<file path="config.mk">
export PLATFORM = asap7
export DESIGN_NAME = spw_inport_ctrl
export DESIGN_NICKNAME = d
export VERILOG_FILES = /design/src/rtl/spw_inport_ctrl.sv
export SDC_FILE = /design/constraint.sdc
export NUM_CORES = 1
export LEC_CHECK = 0
export BUFFER_PORTS_ARGS = -buffer_cell BUFx2_ASAP7_75t_R
export CORE_ASPECT_RATIO = 1.5
export CORE_MARGIN = 0.5
export CORE_UTILIZATION = 50
export CORNER = BC
export DETAILED_ROUTE_END_ITERATION = 8
export PLACE_DENSITY = 0.75
export SYNTH_ARGS = -nofsm -noshare
export SYNTH_HDL_FRONTEND = slang
export SYNTH_SLANG_ARGS = --single-unit
export TNS_END_PERCENT = 1
</file>
<file path="constraint.sdc">
# times in ps, capacitances in fF
create_clock -name gclk -period 278 [get_ports gclk]
set_clock_uncertainty 20 [all_clocks]
set_input_delay 55.6 -clock gclk [delete_from_list [all_inputs] [get_ports gclk]]
set_output_delay 55.6 -clock gclk [all_outputs]
set_load 10 [all_outputs]
</file>
<file path="src/rtl/spw_inport_ctrl.sv">
// SpaceWire input-port controller: pops characters from the port's FWFT receive
// FIFO, decodes the path-address header, requests an output column of the switch
// matrix, then streams the packet body (with its terminator) into the matrix cell.
// Bad headers, acknowledge timeouts and link errors cause the packet to be discarded
// or truncated with an injected EEP.
module spw_inport_ctrl #(
  parameter int DW        = 9,
  parameter int PORTNUM   = 16,
  parameter int AW        = 4,
  parameter int SELF_PORT = 0,
  parameter int ACK_TO    = 1023,
  parameter int TOW       = 10
) (
  input  logic          gclk,
  input  logic          reset,
  input  logic          rx_empty_i,
  input  logic [DW-1:0] rx_data_i,
  output logic          rx_rd_o,
  input  logic          link_err_i,
  output logic          sop_req_o,
  input  logic          sop_ack_i,
  output logic [AW-1:0] out_addr_o,
  input  logic          spc_i,
  output logic [DW-1:0] data_o,
  output logic          dv_o,
  output logic          eop_o,
  output logic          busy_o,
  output logic          hdr_err_o,
  output logic [7:0]    err_cnt_o
);

  typedef enum logic [2:0] {IDLE, REQ, FWD, INJ, DISC} state_t;

  localparam logic [DW-1:0] EEP_CHAR = DW'(9'h101);
  localparam logic [TOW-1:0] TO_LAST = TOW'(ACK_TO - 1);

  state_t        state_q, state_d;
  logic [TOW-1:0] to_cnt_q, to_cnt_d;
  logic [AW-1:0] out_addr_q, out_addr_d;
  logic          sop_req_q, sop_req_d;
  logic          hdr_err_q, hdr_err_d;
  logic [7:0]    err_cnt_q, err_cnt_d;

  logic       is_ctrl;
  logic       is_term;
  logic [7:0] hdr;
  logic       hdr_valid;

  // Classify the FIFO head: control flag, terminator (EOP/EEP) and header validity.
  always_comb begin
    is_ctrl   = rx_data_i[DW-1];
    is_term   = rx_data_i[DW-1] && (rx_data_i[7:1] == 7'd0);
    hdr       = rx_data_i[7:0];
    hdr_valid = (32'(hdr) < PORTNUM) && (32'(hdr) != SELF_PORT);
  end

  // Next-state, FIFO pop and matrix-side strobes; strobes are held low during reset
  // so a reset cycle never pops the FIFO or writes the matrix cell.
  always_comb begin
    state_d    = state_q;
    to_cnt_d   = to_cnt_q;
    out_addr_d = out_addr_q;
    sop_req_d  = 1'b0;
    hdr_err_d  = 1'b0;
    rx_rd_o    = 1'b0;
    dv_o       = 1'b0;
    eop_o      = 1'b0;
    data_o     = '0;
    case (state_q)
      IDLE: begin
        if (!rx_empty_i) begin
          rx_rd_o = 1'b1;
          if (is_ctrl) begin
            hdr_err_d = 1'b1;
          end else begin
            out_addr_d = hdr[AW-1:0];
            if (hdr_valid) begin
              state_d   = REQ;
              sop_req_d = 1'b1;
              to_cnt_d  = '0;
            end else begin
              state_d   = DISC;
              hdr_err_d = 1'b1;
            end
          end
        end
      end
      REQ: begin
        if (sop_ack_i) begin
          state_d  = FWD;
          to_cnt_d = '0;
        end else if (to_cnt_q == TO_LAST) begin
          state_d   = DISC;
          hdr_err_d = 1'b1;
          to_cnt_d  = '0;
        end else begin
          to_cnt_d = to_cnt_q + 1'b1;
        end
      end
      FWD: begin
        if (!rx_empty_i && spc_i) begin
          rx_rd_o = 1'b1;
          dv_o    = 1'b1;
          data_o  = rx_data_i;
          if (is_term) begin
            eop_o   = 1'b1;
            state_d = IDLE;
          end
        end
        if (link_err_i && !(rx_rd_o && is_term)) begin
          state_d = INJ;
        end
      end
      INJ: begin
        if (spc_i) begin
          data_o  = EEP_CHAR;
          dv_o    = 1'b1;
          eop_o   = 1'b1;
          state_d = DISC;
        end
      end
      DISC: begin
        if (!rx_empty_i) begin
          rx_rd_o = 1'b1;
          if (is_term) begin
            state_d = IDLE;
          end
        end
      end
      default: state_d = IDLE;
    endcase
    err_cnt_d = (hdr_err_d && (err_cnt_q != 8'hFF)) ? err_cnt_q + 8'd1 : err_cnt_q;
    if (reset) begin
      rx_rd_o = 1'b0;
      dv_o    = 1'b0;
      eop_o   = 1'b0;
      data_o  = '0;
    end
  end

  // State, timeout counter, held column address and registered error/request pulses.
  always_ff @(posedge gclk) begin
    if (reset) begin
      state_q    <= IDLE;
      to_cnt_q   <= '0;
      out_addr_q <= '0;
      sop_req_q  <= 1'b0;
      hdr_err_q  <= 1'b0;
      err_cnt_q  <= 8'd0;
    end else begin
      state_q    <= state_d;
      to_cnt_q   <= to_cnt_d;
      out_addr_q <= out_addr_d;
      sop_req_q  <= sop_req_d;
      hdr_err_q  <= hdr_err_d;
      err_cnt_q  <= err_cnt_d;
    end
  end

  assign sop_req_o  = sop_req_q;
  assign hdr_err_o  = hdr_err_q;
  assign out_addr_o = out_addr_q;
  assign err_cnt_o  = err_cnt_q;
  assign busy_o     = (state_q != IDLE);

endmodule

</file>
==> impl_metrics.toml, run 1 <==
[status]
outcome = "complete, no violations"

[floorplan]
core_area_um2 = 49.5
initial_core_util_pct = 51.3
die_h_um = 9.72
die_w_um = 6.82
fp-row-count = 32
boundaryPins = 42
die_area_um2 = 66.3

[synth]
syn_area_um2 = 25.4
synth-seq-cells = 27
synth_flop_cell = "DFFHQNx1"
synth_fp_nets = 218
yosys.area.top_type = "DFFHQNx1"
asyncSetResetFlopFracSynth_pct = 0
yosysWarnings = 1
synth.distinct_cells = 34
synth_commonest_cells = "INVx1, DFFHQNx1, AND2x2"
synth_most_common_cell = "INVx1"
synthTopCellsByArea = "DFFHQNx1, AND2x2, INVx1"
post-synth-top-area-fraction_pct = 31.0
syn_inst = 203
seq_area_frac_synth_pct = 31.0
synth.avg_cell_area_um2 = 0.125

[grt]
grt_pass1_wl_um = 766
grt_max_degree = 15
grt_overflow = 0
grtUsageTotal_pct = 9.02
grt_pass1_vias = 1890

[critical_path]
worstPathArrival_ps = 197
crit_family = "flip-flops"
rrSetupSlack_ps = 47
max_stage_delay_ps = 49
crit_slowest_cell = "DFFHQNx1"
path_class = "reg -> out"
rr_startpoint = "state_q[1]"
critPathCaptureType = "output port"
path_depth = 6
crit_path_max_fanout = 4
worst-path-buf-inv = 2
r2r-end = "err_cnt_o[5]"
critPathLaunchType = "flip-flop"
worstPathCellList = "INVx2 > OR3x1 > OR2x2 > AOI21x1 > OA21x2 > BUFx4f"
worstPathRequired_ps = 202
rr_worst_depth = 7
cp-startpoint = "state_q[0]"

[sta]
finalMaxSlewViolations = 0
fmax_mhz = 3670
relSlewSlack_pct = 78.8
setup_violations = 0
rsz0062_at_grt = "no"
fin_crit_sh_pct = 98.0
report.final.hold_viol_count = 0
worstMarginPinSlew_ps = 67.9
fin_crit_ps = 272

[finish]
diodes = 0
nNetsFinal = 268
fin_util_pct = 63.0
area_growth_pct = 22.8
final_cells = 316
drive_gt1_share_pct = 44.8

[detailed_routing]
m2Wirelength_um = 158
drtAntennaViolNets = 0
drtIter0Drc = 22
wire_per_inst_um = 1.49
wl_m4_um = 27
via_per_inst = 6.21
drt-total-wl_um = 472
vias = 1963
drcViolationCount = 0
wl_m3_um = 266
drtPass1Iterations = 2

[placed_design]
routabilityCongestion = 0.489
dp_hpwl_um = 369
portBuffers = 41
post-place-cells = 307

[clock_tree]
clockBufferDepth = 2
clk_latency_ps = 38
clkTransAtPathRegs_ps = 33
cts_tree = "done"
cts_sinks = 27
cts_buffers = 3
holdBufCountCts = 0
h-tree-depth = 1
clockRootBuffer = "BUFx2"

[worst_hold_path]
worstHoldPathCells = 2
hold_end = "err_cnt_o[6]"
hp-start = "reset"
hp-class = "in -> reg"

[pwr]
p_per_area_nw_per_um2 = 20800
leakage_nw = 19.2
peakVddDrop_mv = 9.55

[flow_run]
cap_violations = 0
## layout make-up
type,count,area [µm²]
Timing Repair Buffer,53,4.30
Tap cell,64,1.87
Clock buffer,4,0.292
Sequential cell,27,7.89
Fill cell,286,18.3
Inverter,30,1.34
Multi-Input combinational cell,138,15.5
## power by group
group          internal [W]  switching [W]
Clock             0.0000194      0.0000447
Sequential         0.000184      0.0000203
Combinational      0.000153       0.000227
## layout by cell type (no fill, tap or decap)
cell type / count
AND3x2: 2
BUFx6f: 1
INVx2: 2
BUFx3: 19
NOR3x1: 2
OA222x2: 1
OAI21x1: 7
AOI21x1: 3
AND5x2: 1
AO21x1: 9
INVx1: 28
OR4x1: 7
AO31x2: 4
NOR3x2: 1
XNOR2x2: 4
OR3x1: 9
DFFHQNx2: 1
OA211x2: 9
OR4x2: 1
NOR2x1: 10
OR2x2: 4
NAND2x1: 11
OR5x1: 3
AND5x1: 1
AND4x1: 7
BUFx4f: 2
AO211x2: 1
OA21x2: 6
NOR2x2: 1
AOI221x1: 3
AND2x2: 16
AND3x1: 12
AO32x2: 1
NAND3x2: 1
DFFHQNx1: 26
AOI22x1: 1
BUFx2: 35
## sequential cells by signal, summed over array words and instances, names as in the netlist
name / cells
to_cnt_q: 10
err_cnt_o: 8
out_addr_o: 4
state_q: 3
hdr_err_o: 1
sop_req_o: 1
## kinds of logic after synthesis
group	share of synthesized area (%)
flops	31.0
buf+inv	8.22
xor+xnor	2.53
simple gates	35.2
compound gates	23.0
## repair_timing
item	4_1_cts	5_1_grt
gates resized for setup	9	8
pin swaps	0	0
setup buffers	0	5
endpoints found under the setup margin	9	10
## worst max path at each step
stage / slack (ps) / to
3_5_place_dp: 15 / eop_o
4_1_cts: -0.03 / data_o[7]
5_1_grt: 0.5 / data_o[0]
2_1_floorplan: 10 / data_o[0]
6_report: 6 / data_o[8]
3_3_place_gp: 15 / eop_o
## per-layer routing
layer / GRT usage, % / part of all wire (%) / up-vias
M5: 2.94 / 3.8 / 0
M4: 1.34 / 5.7 / 32
M6: 0 / 0 / 0
M1: - / - / 809
M2: 18.0 / 33 / 1025
M7: 0 / 0 / -
M3: 20.6 / 56 / 97
## metrics by stage
step	setup TNS [ps]	hold WS, ps	instance area [µm²]	total power (W)	worst slack (ps)
floorplan	0	19.8	25.4	0.000520	9.56
global placement	0	22.2	30.1	0.000562	15.5
detailed placement	0	21.8	30.1	0.000563	14.9
CTS	-0.0252	17.7	30.5	0.000624	-0.0252
global route	0	19.0	31.2	0.000664	0.478
finish	0	19.3	31.2	0.000648	5.52
Power figures use the tool's default switching activity.
==> run 2: changes to the inputs <==
--- a/config.mk
+++ b/config.mk
@@ -8,10 +8,10 @@
 export BUFFER_PORTS_ARGS = -buffer_cell BUFx2_ASAP7_75t_R
 export CORE_ASPECT_RATIO = 1.5
 export CORE_MARGIN = 0.5
-export CORE_UTILIZATION = 50
+export CORE_UTILIZATION = 55
 export CORNER = BC
 export DETAILED_ROUTE_END_ITERATION = 8
-export PLACE_DENSITY = 0.75
+export PLACE_DENSITY = 0.81
 export SYNTH_ARGS = -nofsm -noshare
 export SYNTH_HDL_FRONTEND = slang
 export SYNTH_SLANG_ARGS = --single-unit
==> run 2 against run 1 <==
  * Worst hold slack lost 1.1 ps
  * Fmax up 0.16%
  * Count of clock-buffer cells in the layout is the same
  * Critical path depth is the same
  * Cell count shrank 3.2%
  * Wire length fell by 0.21%
  * Via count increased by 1.1%
  * Core utilization is 6.3 points higher
  * Largest cell class unchanged
==> impl_metrics.toml, run 2 (synthesis gave the netlist of run 1 again) <==
[floorplan]
die_h_um = 9.32
core_area_um2 = 44.2
fp-row-count = 30
initial_core_util_pct = 57.4
boundaryPins = 42
die_area_um2 = 61.0
die_w_um = 6.55

[status]
outcome = "complete, no violations"

[finish]
area_growth_pct = 20.6
diodes = 0
regMostFlops = "to_cnt_q"
nNetsFinal = 262
final_cell_mix = "BUFx2, INVx1, DFFHQNx1"
largest_register_ffs = 10
final_cells = 306
multi_input_area_um2 = 15.5
register_area_um2 = 7.89
layout_commonest_cell = "BUFx2"
drive_gt1_share_pct = 43.5
fin_util_pct = 69.3
fillers = 268

[detailed_routing]
drtIter0Drc = 32
drtPass1Iterations = 2
via_per_inst = 6.48
drcViolationCount = 0
wire_per_inst_um = 1.54
drtAntennaViolNets = 0
drt-total-wl_um = 471
vias = 1984

[sta]
fin_crit_sh_pct = 97.9
fin_crit_ps = 272
finalMaxSlewViolations = 0
setup_violations = 0
setup_tns_ps = 0
report.final.hold_viol_count = 0
worstMarginPinSlew_ps = 66.9
fmax_mhz = 3680
relSlewSlack_pct = 79.1

[critical_path]
worstPathArrival_ps = 196
worstPathRequired_ps = 202
path_class = "reg -> out"
critPathLaunchType = "flip-flop"
critPathCaptureType = "output port"
crit_path_max_fanout = 7

[pwr]
p_sw_w = 0.000289
p_int_w = 0.000344
p_sw_share_pct = 45.6
leakage_nw = 18.7
pwr-share-clk_pct = 10.0
power_frac_seq_pct = 32.0
peakVddDrop_mv = 8.45
p_per_area_nw_per_um2 = 20700
p_comb_share_pct = 57.9

[clock_tree]
clkTransAtPathRegs_ps = 32
clk_latency_ps = 38
holdBufCountCts = 0
cts_tree = "done"
clockBufferDepth = 2
h-tree-depth = 1
cts_sinks = 27
cts_buffers = 3
clockRootBuffer = "BUFx2"

[grt]
grt_pass1_vias = 1936
grtUsageTotal_pct = 9.96
grt_pass1_wl_um = 792
grt_max_degree = 15
grt_overflow = 0

[placed_design]
dp_hpwl_um = 382
portBuffers = 41
routabilityCongestion = 0.523
post-place-cells = 300

[flow_run]
cap_violations = 0

[worst_hold_path]
hp-class = "in -> reg"
## run 2: per-stage QoR
stage	hold WS [ps]	cell area, µm²	total power [W]	setup slack, ps
CTS	16.5	30.2	0.000623	-1.21
detailed placement	22.1	29.7	0.000559	5.99
floorplan	19.8	25.4	0.000520	9.56
finish	18.2	30.6	0.000632	5.95
global route	18.1	30.6	0.000649	-0.482
global placement	22.0	29.7	0.000558	5.83
## run 2: power by group through the flow
stage	logic [W]	registers (W)	clock network, W
CTS	0.000358	0.000201	0.0000637
detailed placement	0.000350	0.000209	0
global route	0.000378	0.000204	0.0000667
floorplan	0.000307	0.000212	0
finish	0.000366	0.000202	0.0000635
global placement	0.000350	0.000208	0
## run 2: layout make-up
| type | count | area share, % |
|---|---|---|
| Multi-Input combinational cell | 138 | 50.5 |
| Sequential cell | 27 | 25.8 |
| Timing Repair Buffer | 47 | 12.6 |
| Tap cell | 60 | 5.72 |
| Inverter | 30 | 4.38 |
| Clock buffer | 4 | 0.953 |
## run 2: what timing repair did
action	CTS	global route
pin swaps	0	1
cloned	0	0
setup buffers	1	1
resized for setup	8	12
setup endpoints to repair	9	10
endpoints found under the hold margin	0	0
## run 2: critical path, cell delays in order, from the launching register on
cell and delay [ps]:
DFFHQNx1 49, INVx2 11, OR3x1 23, OR2x2 22, NOR2x2 13, AND2x2 18, BUFx3 20
## run 2: routing by layer
metal	part of all wire (%)	routed length (µm)	track usage [%]
M2	32	151	19.3
M3	57	270	23.2
M4	6.6	31	1.40
M5	3.8	18	3.50
M6	0	0	0
M7	0	0	0
## run 2: path summary, 6_finish.rpt
kind | start | to | slack (ps) | cells past startpoint
worst min register to register | err_cnt_o[7] | err_cnt_o[6] | 25 | 1
worst max register to register | to_cnt_q[4] | err_cnt_o[6] | 57 | 5
worst max-delay path | state_q[0] | data_o[3] | 6 | 6
worst min-delay path | reset | err_cnt_o[6] | 18 | 2
